===== src/rtl/clock_pkg.sv =====
// Shared mode encodings and BCD limits for the clock display controller.
package clock_pkg;

    typedef enum logic [1:0] {
        MODE_RUN     = 2'd0,
        MODE_SET_HR  = 2'd1,
        MODE_SET_MIN = 2'd2
    } mode_e;

    localparam int         DIGIT_W   = 4;
    localparam logic [7:0] SEC_MAX   = 8'h59;
    localparam logic [7:0] MIN_MAX   = 8'h59;
    localparam logic [7:0] HR_MIN_24 = 8'h00;
    localparam logic [7:0] HR_MAX_24 = 8'h23;
    localparam logic [7:0] HR_MAX_12 = 8'h12;
    localparam logic [7:0] HR_MIN_12 = 8'h01;

endpackage


===== src/rtl/bcd_mod_counter.sv =====
// Two-digit BCD counter running MIN_VAL..MAX_VAL with wrap strobe.
module bcd_mod_counter
    import clock_pkg::*;
#(
    parameter logic [7:0] MIN_VAL = 8'h00,
    parameter logic [7:0] MAX_VAL = 8'h59,
    parameter logic [7:0] RST_VAL = 8'h00
) (
    input  logic       clk,
    input  logic       rst_n,
    input  logic       inc,
    input  logic       load,
    output logic [7:0] value,
    output logic       wrap
);

    logic [DIGIT_W-1:0] ones;
    logic [DIGIT_W-1:0] tens;
    logic [7:0]         nxt;

    assign ones = value[DIGIT_W-1:0];
    assign tens = value[7:DIGIT_W];
    assign wrap = inc && (value == MAX_VAL);

    always_comb begin
        nxt = value;
        if (value == MAX_VAL)
            nxt = MIN_VAL;
        else if (ones == 4'd9)
            nxt = {tens + 4'd1, 4'd0};
        else
            nxt = {tens, ones + 4'd1};
    end

    always_ff @(posedge clk) begin
        if (!rst_n)
            value <= RST_VAL;
        else if (load)
            value <= MIN_VAL;
        else if (inc)
            value <= nxt;
    end

endmodule


===== src/rtl/clock_display_ctrl.sv =====
// BCD timekeeper with hour/minute set mode feeding the 4-digit display mux.
module clock_display_ctrl
    import clock_pkg::*;
#(
    parameter bit TWELVE_HR    = 1'b0,
    parameter bit BLANK_ON_SET = 1'b1
) (
    input  logic        clk,
    input  logic        rst_n,
    input  logic        tick_1hz,
    input  logic        tick_blink,
    input  logic        btn_mode,
    input  logic        btn_inc,
    output logic [15:0] bcd,
    output logic [3:0]  digit_blank,
    output logic        colon,
    output logic [1:0]  mode,
    output logic [7:0]  sec_bcd
);

    localparam logic [7:0] HR_LO  = TWELVE_HR ? HR_MIN_12 : HR_MIN_24;
    localparam logic [7:0] HR_HI  = TWELVE_HR ? HR_MAX_12 : HR_MAX_24;
    localparam logic [7:0] HR_RST = TWELVE_HR ? HR_MAX_12 : HR_MIN_24;

    mode_e      state;
    mode_e      state_nxt;
    logic       blink_phase;
    logic [7:0] min_bcd;
    logic [7:0] hr_bcd;
    logic       sec_wrap;
    logic       min_wrap;
    logic       unused_day_wrap;
    logic       edit_inc;
    logic       sec_inc;
    logic       min_inc;
    logic       hr_inc;
    logic       sec_clr;

    // A mode press swallows a coincident increment press.
    assign edit_inc = btn_inc && !btn_mode;
    assign sec_inc  = (state == MODE_RUN) && tick_1hz;
    assign min_inc  = ((state == MODE_RUN) && sec_wrap)
                   || ((state == MODE_SET_MIN) && edit_inc);
    assign hr_inc   = ((state == MODE_RUN) && min_wrap)
                   || ((state == MODE_SET_HR) && edit_inc);
    assign sec_clr  = (state == MODE_SET_MIN) && btn_mode;

    bcd_mod_counter #(
        .MIN_VAL (8'h00),
        .MAX_VAL (SEC_MAX),
        .RST_VAL (8'h00)
    ) u_sec (
        .clk   (clk),
        .rst_n (rst_n),
        .inc   (sec_inc),
        .load  (sec_clr),
        .value (sec_bcd),
        .wrap  (sec_wrap)
    );

    bcd_mod_counter #(
        .MIN_VAL (8'h00),
        .MAX_VAL (MIN_MAX),
        .RST_VAL (8'h00)
    ) u_min (
        .clk   (clk),
        .rst_n (rst_n),
        .inc   (min_inc),
        .load  (1'b0),
        .value (min_bcd),
        .wrap  (min_wrap)
    );

    bcd_mod_counter #(
        .MIN_VAL (HR_LO),
        .MAX_VAL (HR_HI),
        .RST_VAL (HR_RST)
    ) u_hr (
        .clk   (clk),
        .rst_n (rst_n),
        .inc   (hr_inc),
        .load  (1'b0),
        .value (hr_bcd),
        .wrap  (unused_day_wrap)
    );

    always_comb begin
        state_nxt = MODE_RUN;
        case (state)
            MODE_RUN:     state_nxt = btn_mode ? MODE_SET_HR  : MODE_RUN;
            MODE_SET_HR:  state_nxt = btn_mode ? MODE_SET_MIN : MODE_SET_HR;
            MODE_SET_MIN: state_nxt = btn_mode ? MODE_RUN     : MODE_SET_MIN;
            default:      state_nxt = MODE_RUN;
        endcase
    end

    // Blink restarts visible on every mode change.
    always_ff @(posedge clk) begin
        if (!rst_n) begin
            state       <= MODE_RUN;
            blink_phase <= 1'b0;
        end else begin
            state <= state_nxt;
            if (state_nxt != state)
                blink_phase <= 1'b0;
            else if (tick_blink)
                blink_phase <= !blink_phase;
        end
    end

    always_comb begin
        digit_blank = 4'b0000;
        colon       = !sec_bcd[0];
        case (state)
            MODE_SET_HR: begin
                colon = 1'b1;
                if (BLANK_ON_SET && blink_phase)
                    digit_blank = 4'b1100;
            end
            MODE_SET_MIN: begin
                colon = 1'b1;
                if (BLANK_ON_SET && blink_phase)
                    digit_blank = 4'b0011;
            end
            default: ;
        endcase
    end

    assign bcd  = {hr_bcd, min_bcd};
    assign mode = state;

endmodule


===== config.mk =====
export PLATFORM = asap7
export DESIGN_NAME = clock_display_ctrl
export DESIGN_NICKNAME = d
export VERILOG_FILES = /design/src/rtl/clock_pkg.sv /design/src/rtl/bcd_mod_counter.sv /design/src/rtl/clock_display_ctrl.sv
export SDC_FILE = /design/constraint.sdc
export NUM_CORES = 1
export LEC_CHECK = 0
export BUFFER_PORTS_ARGS = -buffer_cell BUFx2_ASAP7_75t_R
export CORE_MARGIN = 1
export CORE_UTILIZATION = 55
export CORNER = TC
export CTS_CLUSTER_SIZE = 10
export DETAILED_ROUTE_END_ITERATION = 10
export PLACE_DENSITY = 0.84
export SLEW_MARGIN = 20
export SYNTH_ARGS = -nofsm -noshare
export SYNTH_HDL_FRONTEND = slang
export SYNTH_SLANG_ARGS = --single-unit

===== constraint.sdc =====
# times in ps, capacitances in fF
create_clock -name clk -period 458 [get_ports clk]
set_input_delay 45.8 -clock clk [delete_from_list [all_inputs] [get_ports clk]]
set_output_delay 45.8 -clock clk [all_outputs]
set_load 0.5 [all_outputs]

==> Yosys cells after proc, flatten, opt, wreduce, memory -nomap -nowiden <==
Cells that the tools add are included.
W data, S select, Z words.
{ "totals": {"regBits": 27, "wordCells": 62, "output_inout_bits": 31, "inputBits": 6} }
{ "classes": {"eq_ne": 9, "n_mux": 14, "n_bitwise": 1, "n_reduce_logical": 24, "add_sub_neg": 6} }
{ "op_table": {"columns": ["operator", "n"], "rows": [
  ["$mux W8", 6],
  ["$add A4 B1 Y4 const B", 6],
  ["$eq A8 B7 Y1 const B", 2],
  ["$eq A4 B4 Y1 const B", 3],
  ["$logic_and A1 B1 Y1", 9],
  ["$eq A8 B6 Y1 const B", 1],
  ["$pmux W4 S2", 1],
  ["$mux W2", 3],
  ["$pmux W2 S3", 1],
  ["$reduce_and A2 Y1", 3],
  ["$reduce_bool A2 Y1", 3],
  ["$reduce_or A2 Y1", 3],
  ["$mux W4", 1],
  ["$logic_not A1 Y1", 3],
  ["$eq A2 B1 Y1 const B", 1],
  ["$eq A2 B2 Y1 const B", 1],
  ["$logic_not A2 Y1", 1],
  ["$logic_or A1 B1 Y1", 2],
  ["$mux W1", 2],
  ["$ne A2 B2 Y1", 1],
  ["$not A1 Y1", 1]
]} }

==> Depth between registers and ports, before layout <==
Gate-level depths: netlist of the first run.
{ "depth": {"depth_word": 9, "mapped_depth": 7, "mapped_depth_nobuf": 6} }

==> Modules after synthesis <==
Synthesis of the first run repeated with hierarchy kept, for this count alone.
{ "hier_totals": {"cells_unflattened": 192, "hier_area_um2": 23.386} }
{ "modules_own_cells": {"columns": ["module", "area_per_inst_um2", "cells_per_inst", "seq_area_each_um2", "n_inst"], "rows": [
  ["bcd_mod_counter at u_min ...", 6.371, 51, 2.333, 2],
  ["bcd_mod_counter at u_hr", 7.173, 59, 2.333, 1],
  ["clock_display_ctrl", 3.470, 31, 0.875, 1]
]} }

==> Worst setup path after synthesis of the first run <==
No wires, ideal clock.
{ "synth_path": {"kind": "register to register", "startpoint": "reg state[0], in the netlist mode[0]", "endpoint": "reg u_hr.value[5]", "setup_slack_ps": 127.1, "arrival_time_ps": 310.6, "n_path_buf": 1, "synth_period_minus_slack_ps": 330.9, "path_stages_with_launch": 8, "required_ps": 437.7, "setup_ps": 20.3, "path_cell_list": "DFFHQNx1 BUFx6f NAND3x2 OR5x1 OR5x2 NAND2x2 AND5x1 AO221x2"} }
{ "synth_between": {"elab_chain_cells": 9, "elab_cells_between_ends": 13, "cone_classes": "2 x eq/ne; 11 x reduce/logical"} }
{ "synth_lines": {"columns": ["item", "line_no", "rtl"], "rows": [
  ["from (decl)", "clock_display_ctrl.sv:25", "mode_e state;"],
  ["from (signal assigned)", "clock_display_ctrl.sv:103", "state <= state_nxt;"],
  ["$logic_not A2 Y1", "clock_display_ctrl.sv:41, clock_display_ctrl.sv:42, clock_display_ctrl.sv:44", null],
  ["$logic_and A1 B1 Y1", "clock_display_ctrl.sv:41", "assign sec_inc = (state == MODE_RUN) && tick_1hz;"],
  ["$logic_and A1 B1 Y1", "bcd_mod_counter.sv:23", "assign wrap = inc && (value == MAX_VAL);"],
  ["$logic_and A1 B1 Y1", "clock_display_ctrl.sv:42", "assign min_inc = ((state == MODE_RUN) && sec_wrap)"],
  ["$logic_or A1 B1 Y1", "clock_display_ctrl.sv:43", "|| ((state == MODE_SET_MIN) && edit_inc);"],
  ["$logic_and A1 B1 Y1", "bcd_mod_counter.sv:23", null],
  ["$logic_and A1 B1 Y1", "clock_display_ctrl.sv:44", "assign hr_inc = ((state == MODE_RUN) && min_wrap)"],
  ["$logic_or A1 B1 Y1 (*)", "clock_display_ctrl.sv:45", "|| ((state == MODE_SET_HR) && edit_inc);"],
  ["$reduce_and A2 Y1 (no line) (*)", null, null],
  ["to (signal assigned)", "bcd_mod_counter.sv:41", "value <= nxt;"],
  ["to (decl)", "bcd_mod_counter.sv:13", "output logic [7:0] value,"]
]} }
Mark *: on every way between the ends. The rest lies on a longest branch, timed or not.
A chain may end at the register's enable or synchronous reset.

==> Worst setup path after layout of the first run <==
Same ends and word-level chain as after synthesis.

==> run summary, run 1 <==
setup tns final = 0 ps
Die Area = 70.0 um2
Post-CTS Resized = 0
Rows = 23
Crit Path Class = flip-flop to flip-flop
CTS Buf Count = 3
ys async rst share = 0
Die Ht = 8.37 um
post-synthesis sequential area ratio = 0.353
RSZ-0062 raised after global routing = false
DP Cell Count = 257
largest net degree at the start of global routing = 28
Reg2Reg Depth = 6
cell leakage power = 25.3 nW
filler instances = 229
Mapped Avg Cell Area = 0.123 um2
main flop type after synthesis = DFFHQNx1
Syn Inst Count = 181
Ys Warns = 1
Slew HR = 0.705
Ports = 37
Non-Filler Instances = 261
Hold Violations, Final = 0
Hold Worst Slack = 22.3 ps
fraction of layout cells with a size suffix above 1 = 0.400
first-pass GRT wire length = 641 um
Overall Global Routing Usage = 0.0701
Worst-Margin Slew = 94.4 ps
pwr dens = 4460 mW/mm2
commonest cells after routing, fill and taps aside = BUFx2 (40), INVx1 (27), DFFHQNx1 (27)
H-tree levels = 1
HP Class = input port to flip-flop
area grow syn2layout = 16.5%
hold path startpoint = btn_mode
DIE WIDTH = 8.37 um
# setup viols final = 0
post-synthesis register bit count = 27
initial DRC count = 25
WL/cell = 1.48 um
root cell of the clock tree = BUFx2
clk sinks = 27
reg-to-reg endpoint = u_hr.value[5]
Critical Path RT = 497 ps
Final Max Tran Viols = 0
commonest non-fill, non-tap cell in the layout = BUFx2
Mapped Area = 22.3 um2
Detailed Route WL = 385 um
Worst Hold Path Cells = 3
CP Max Fanout = 9
Setup crit end kind = flip-flop
Clock transition at path regs = 43 ps
fin nets = 222
flop2flop setup slack = 91 ps
CTS tree = done
Hold EP = blink_phase
post-synthesis net count = 187
Distinct cells, synth = 30
Bufs and invs on worst path = 0
worst setup path start = mode[0]
maximum clock rate = 2720 MHz
vias = 1,677
core area = 39.2 um2
total grt overflow = 0
RePlAce Congestion = 0.511
CP cell instances = NAND3x2 -> OR5x1 -> OR5x2 -> NAND2x2 -> AND5x1 -> AO221x2
delay-heaviest family, CP = simple AND/OR/NAND/NOR gates
DP HPWL = 304 um
port bufs = 36
CP max stage cell = DFFHQNx1
setup ws final = 90.9 ps
clock skew = 4.70 ps
crit path launch type = flip-flop
power consumption = 0.116 mW
Clock Latency Late Sink = 51 ps
Initial Util = 0.569
reg-to-reg startpoint = mode[0]
post-route ant nets = 0
maxcap violations = 0
Remaining DRCs = 0
pre-CTS setup slack = 94.2 ps
clk buf depth = 2
fin crit share = 0.802
Max IR drop VDD = 0.00173 V
Worst path max stage delay = 98 ps
vias in the first global route = 1,549
DR vias/cell = 6.43
CP arrival = 407 ps
setup bufs post-CTS = 0
status = completed
n_diodes = 0
hold_buf cts = 0
fin crit period = 367 ps
TritonRoute pass-1 iters = 3
==> worst register-to-register path: stages (launching register included) <==
cell and delay, ps:
DFFHQNx1 98, NAND3x2 24, OR5x1 66, OR5x2 72, NAND2x2 28, AND5x1 45
AO221x2 23
==> metrics by stage <==
| step | utilization | area [um2] |
|---|---|---|
| after detailed placement | 0.655 | 25.7 |
| after CTS | 0.662 | 26.0 |
| after global placement | 0.655 | 25.7 |
| after global routing | 0.662 | 26.0 |
| after floorplan | - | 22.3 |
| final | 0.662 | 26.0 |
==> power by group <==
group | internal (mW) | switching [mW] | leakage (nW)
combinational | 0.00685 | 0.00648 | 19.1
clock | 0.00896 | 0.0198 | 0.273
sequential | 0.0710 | 0.00282 | 5.93
total | 0.0868 | 0.0291 | 25.3
==> state kept, by name (all words and copies together), names as in the netlist <==
register / flops
blink_phase: 1
mode: 2
u_hr.value: 8
u_min.value: 8
u_sec.value: 8
==> synthesized netlist by cell type (2+ instances only) <==
library cell   n  area, um2
XNOR2x2        7       1.12
OA21x2         6      0.612
AND4x1         8      0.816
DFFHQNx1      27       7.87
OA211x2        6      0.700
AOI21x1        3      0.350
AND2x2        14       1.22
NOR2x1         4      0.350
OR5x1          4      0.467
AO32x1         2      0.233
OR4x1          8      0.816
BUFx2          4      0.292
INVx2          2      0.117
NAND2x1        6      0.525
OR2x2          4      0.350
BUFx6f         2      0.292
INVx1         27       1.18
AND3x1        16       1.40
AO21x1         9      0.787
OR3x1          7      0.612
OAI21x1        6      0.700
==> logic make-up (layout without fill, tap and decap cells) <==
group | after synthesis | in the layout | synth area share
AO/OA/AOI/OAI | 35 | 35 | 0.176
buffers and inverters | 35 | 69 | 0.0843
flip-flops | 27 | 27 | 0.353
AND/OR/NAND/NOR | 77 | 77 | 0.336
XOR/XNOR | 7 | 7 | 0.0503
==> routing by layer <==
metal / GRT usage / share of wire / up-vias / routed length (um)
M7: 0 / 0 / - / 0
M6: 0 / 0 / 0 / 0
M5: 0.0292 / 0.047 / 0 / 18
M4: 0.0248 / 0.078 / 23 / 30
M3: 0.131 / 0.47 / 86 / 181
M2: 0.159 / 0.40 / 870 / 155
M1: - / - / 698 / -
==> final cells by class <==
class / instances / area (um2) / share of cell area
Inverter: 29 / 1.30 / 0.0499
Timing Repair Buffer: 36 / 2.62 / 0.101
Sequential cell: 27 / 7.87 / 0.303
Tap cell: 46 / 1.34 / 0.0516
Clock buffer: 4 / 0.292 / 0.0112
Multi-Input combinational cell: 119 / 12.6 / 0.483
==> how the worst max path moves through the flow <==
| stage | to | cells after the start |
|---|---|---|
| 3_5_place_dp | u_hr.value[5] | 6 |
| 2_1_floorplan | u_hr.value[5] | 7 |
| 4_1_cts | u_hr.value[5] | 6 |
| 3_3_place_gp | u_hr.value[5] | 6 |
| 5_1_grt | u_hr.value[5] | 6 |
| 6_report | u_hr.value[5] | 6 |
Note: power is estimated with default switching activity, not from simulation.
==> inputs of run 2 (changes only) <==
Clock period 458 ps to 383 ps, I/O delays scaled along.
==> run 2 against run 1 <==
Fmax is 7.0% higher. Combinational power is 28% higher. Largest power group unchanged. Final cell count is 0.77% higher. Critical path type unchanged. Highest routed layer unchanged. Clock power is 21% higher.
==> run summary, run 2 (same netlist as run 1, synthesis figures left out) <==
status = completed
WL/cell = 1.45 um
CTS tree = done
area grow syn2layout = 17.3%
setup bufs post-CTS = 0
Clock transition at path regs = 44 ps
clock skew = 4.67 ps
clk buf depth = 2
Hold Violations, Final = 0
RePlAce Congestion = 0.517
setup tns final = 0 ps
CP max stage cell = DFFHQNx1
Die Ht = 8.37 um
M2 Use GR = 0.165
routed wl M4 = 36 um
H-tree levels = 1
maxcap violations = 0
fraction of layout cells with a size suffix above 1 = 0.406
DP HPWL = 293 um
cell leakage power = 25.6 nW
port bufs = 36
# setup viols final = 0
final core occ = 0.667
first-pass GRT wire length = 637 um
Crit Path Class = flip-flop to flip-flop
Setup crit end kind = flip-flop
clk sinks = 27
Top Usage Layer GRT = M2
maximum clock rate = 2910 MHz
GR Util M3 = 0.124
Clock Latency Late Sink = 51 ps
vias = 1,696
post-place instance area = 25.9 um2
Remaining DRCs = 0
top flop regs = u_hr.value x8, u_min.value x8, u_sec.value x8
Design Area, Final = 26.2 um2
M4 usage = 0.0284
Critical Path RT = 423 ps
Hold Worst Slack = 13.8 ps
core area = 39.2 um2
Worst path max stage delay = 91 ps
Post-CTS Resized = 0
pwr dens = 5330 mW/mm2
HP Class = input port to flip-flop
Non-Filler Instances = 263
Rows = 23
Overall Global Routing Usage = 0.0691
DP Cell Count = 259
root cell of the clock tree = BUFx2
Final Max Tran Viols = 0
total grt overflow = 0
fin nets = 224
largest net degree at the start of global routing = 28
commonest cells after routing, fill and taps aside = BUFx2 (40), INVx1 (27), DFFHQNx1 (27)
Detailed Route WL = 382 um
CP Max Fanout = 8
setup ws final = 39.8 ps
initial DRC count = 25
CP arrival = 383 ps
Die Area = 70.0 um2
Initial Util = 0.569
DIE WIDTH = 8.37 um
Worst-Margin Slew = 84.5 ps
hold_buf cts = 0
vias in the first global route = 1,494
power consumption = 0.139 mW
Slew HR = 0.736
M2 WL = 159 um
RSZ-0062 raised after global routing = false
TritonRoute pass-1 iters = 2
crit path launch type = flip-flop
fin crit period = 343 ps
commonest non-fill, non-tap cell in the layout = BUFx2
DR vias/cell = 6.45
Ports = 37
pre-CTS setup slack = 43.4 ps
M3 routed WL = 166 um
CTS Buf Count = 3
Max IR drop VDD = 0.00228 V
post-route ant nets = 0
n_diodes = 0
fin crit share = 0.896
CP cell instances = NAND3x2 -> OR5x1 -> OR5x2 -> NAND2x2 -> AND5x1 -> AO221x2
## run 2: cell count changes in the layout (fill, tap and decap cells not counted), sizes merged
cell,delta
BUF,+2
## run 2: power by group
part           internal (mW)  switching, mW  leakage [nW]
Combinational        0.00860        0.00842          19.4
Sequential            0.0849        0.00270          5.93
Clock                 0.0107         0.0240         0.273
## run 2: final timing paths
| path | slack [ps] | cells after the start | endpoint | from |
|---|---|---|---|---|
| max | 40 | 6 | u_hr.value[5] | mode[1] |
| min | 14 | 3 | blink_phase | btn_mode |
| max reg2reg | 40 | 6 | u_hr.value[5] | mode[1] |
| min reg2reg | 72 | 2 | u_min.value[1] | u_min.value[1] |
## run 2: critical path: cells and delay by family, from the launching register on
kind / cells / cell delay, ps
DFF: 1 / 91
AOI/OAI and AO/OA: 1 / 23
and+or+nand+nor: 5 / 217
## run 2: final cells by class
class / count / area, um2
fillers: 232 / 13.1
multi-input cells: 119 / 12.6
flip-flops and latches: 27 / 7.87
repair buffers: 38 / 2.80
well taps: 46 / 1.34
inverters: 29 / 1.30
clock buffers: 4 / 0.292
## run 2: metal layers
metal	part of all wire	vias to the layer above
M1	-	702
M2	0.42	880
M3	0.43	90
M4	0.094	24
M5	0.052	0
M6	0	0
M7	0	-
==> inputs of run 3 (changes only) <==
Settings changed: ABC_AREA from default to 1, CORE_UTILIZATION 55 to 56, SKIP_LAST_GASP from default to 1.
==> run 3 against run 2 <==
Setup slack gained 31 ps. Clock skew is 0.53 ps higher. Core utilization rose by 1.1 points. Routed wire length up 6.0%. Register-to-register slack better by 31 ps. Combinational power is 4% higher. Flip-flop and latch count unchanged.
==> run summary, run 3 <==
root cell of the clock tree = BUFx2
core area = 42.7 um2
M3 routed WL = 201 um
fraction of layout cells with a size suffix above 1 = 0.279
setup bufs post-CTS = 0
delay-heaviest family, CP = compound AO/OA/AOI/OAI gates
status = completed
post-synthesis net count = 218
top cells by area, synth = DFFHQNx1 (32%), NAND2x1 (9.5%), NOR2x1 (7.0%)
largest net degree at the start of global routing = 16
Mapped Avg Cell Area = 0.117 um2
DR vias/cell = 6.01
Register Area = 7.87 um2
area grow syn2layout = 16.2%
clk sinks = 27
Compound-Gate Fraction of Synth Area = 0.178
worst setup path start = mode[1]
Clock Latency Late Sink = 52 ps
crit path capture = u_hr.value[0]
most frequent cells after synthesis = INVx1 (32), DFFHQNx1 (27), NAND2x1 (27), NOR2x1 (20), AND3x1 (17)
RSZ-0062 raised after global routing = false
total grt overflow = 0
Ys Warns = 1
Bufs and invs on worst path = 0
setup ws final = 71.1 ps
top flop regs = u_hr.value x8, u_min.value x8, u_sec.value x8
CP Max Fanout = 8
Post-CTS Resized = 0
port bufs = 36
RePlAce Congestion = 0.510
commonest non-fill, non-tap cell in the layout = BUFx2
DP HPWL = 336 um
TritonRoute pass-1 iters = 3
Die Ht = 8.67 um
crit path launch type = flip-flop
CP cell instances = AND2x4 -> NAND2x2 -> NOR2x2 -> AOI21x1 -> OAI21x1 -> XOR2x1 -> NOR2x2
Top Usage Layer GRT = M2
HP Class = input port to flip-flop
Simple-Gate Fraction of Synth Area = 0.349
Die Area = 75.1 um2
post-place instance area = 28.5 um2
M2 Use GR = 0.149
commonest cells after routing, fill and taps aside = BUFx2 (39), INVx1 (32), NAND2x1 (27), DFFHQNx1 (27), NOR2x1 (20)
Setup crit end kind = flip-flop
fin nets = 254
main flop type after synthesis = DFFHQNx1
maximum clock rate = 3210 MHz
Max IR drop VDD = 0.00171 V
fin crit share = 0.814
DIE WIDTH = 8.67 um
clock skew = 5.20 ps
GR Util M3 = 0.141
vias in the first global route = 1,737
ys async rst share = 0
Distinct cells, synth = 27
Final Max Tran Viols = 0
reg-to-reg startpoint = mode[1]
most used cell along the critical path = NOR2x2
fin crit period = 312 ps
WL/cell = 1.37 um
final core occ = 0.677
Slew HR = 0.678
Synth top area share = 0.316
filler instances = 246
Critical Path RT = 421 ps
Clock transition at path regs = 46 ps
WP depth = 7
post-route ant nets = 0
Hold Worst Slack = 6.92 ps
vias = 1,774
Syn Inst Count = 212
M2 WL = 155 um
routed wl M4 = 29 um
pwr dens = 5140 mW/mm2
Hold Violations, Final = 0
main combinational cell family by area after synthesis = simple AND/OR/NAND/NOR gates
initial DRC count = 20
CTS Buf Count = 3
post-synthesis sequential area ratio = 0.316
Adder-Cell Fraction of Synth Area = 0
Crit Path Class = flip-flop to flip-flop
CP max stage cell = DFFHQNx1
xor and xnor area share after synthesis = 0.0650
most common cell in the netlist = INVx1
Mapped Area = 24.9 um2
reg-to-reg endpoint = u_hr.value[0]
Design Area, Final = 28.9 um2
CTS tree = done
flop2flop setup slack = 71 ps
H-tree levels = 1
hold_buf cts = 0
Initial Util = 0.583
Detailed Route WL = 405 um
Remaining DRCs = 0
clk buf depth = 2
M4 usage = 0.0205
n_diodes = 0
Rows = 24
Reg2Reg Depth = 7
area of the multi-input gates = 14.7 um2
post-synthesis register bit count = 27
Overall Global Routing Usage = 0.0694
cell leakage power = 26.7 nW
setup tns final = 0 ps
maxcap violations = 0
pre-CTS setup slack = 72.8 ps
Worst path max stage delay = 81 ps
# setup viols final = 0
CP arrival = 350 ps
first-pass GRT wire length = 706 um
Worst-Margin Slew = 103 ps
Ports = 37
cell taking the most area after synthesis = DFFHQNx1
run 3: changes by cell type after synthesis, moves of 4 or more:
cell / previous run / this run
OR5x1: 4 / 0
AND4x1: 8 / 3
NOR2x1: 4 / 20
XOR2x2: 0 / 7
AOI21x1: 3 / 14
OA211x2: 6 / 1
XNOR2x2: 7 / 2
INVx1: 27 / 32
AND2x2: 14 / 2
NAND2x1: 6 / 27
NAND3x1: 0 / 5
OR2x2: 4 / 0
run 3: cell families (layout without fill, tap and decap cells):
kind of cell	Yosys count	in the layout
simple gates	90	90
compound gates	41	41
flops	27	27
xor+xnor	10	10
buf+inv	44	79
run 3: metrics by stage:
| step | cells | power (mW) |
|---|---|---|
| 6_report | 295 | 0.149 |
| 5_1_grt | 295 | 0.152 |
| 4_1_cts | 295 | 0.149 |
| 3_5_place_dp | 291 | 0.108 |
| 3_3_place_gp | 291 | 0.108 |
| 2_1_floorplan | 212 | 0.105 |
run 3: layout make-up:
type                    instances  area share
clock buffers                   4      0.0146
inverters                      38      0.0610
multi-input cells             141       0.510
well taps                      48      0.0484
repair buffers                 37      0.0938
flip-flops and latches         27       0.272
run 3: worst reg2reg max path, stage delays in order (launching register included):
cell      delay [ps]
DFFHQNx1          81
AND2x4            35
NAND2x2           17
NOR2x2            19
AOI21x1           40
OAI21x1           52
XOR2x1            42
NOR2x2            13
run 3: worst min path at each step:
stage          depth (start not counted)  slack [ps]              to            from
6_report                               3           7  u_min.value[2]           rst_n
5_1_grt                                3           5  u_min.value[2]           rst_n
4_1_cts                                3           6  u_min.value[2]           rst_n
3_5_place_dp                           1          67  u_min.value[2]  u_min.value[2]
3_3_place_gp                           1          67  u_min.value[2]  u_min.value[2]
2_1_floorplan                          2          48         mode[0]        btn_mode
run 3: per-layer routing:
layer  up-vias  share of wire
M1         749              -
M2         916           0.38
M3          80           0.50
M4          29          0.072
M5           0          0.047
M6           0              0
M7           -              0
run 3: power by group:
group / switching, mW / internal, mW
sequential: 0.00233 / 0.0845
combinational: 0.0100 / 0.00763
clock: 0.0250 / 0.0191
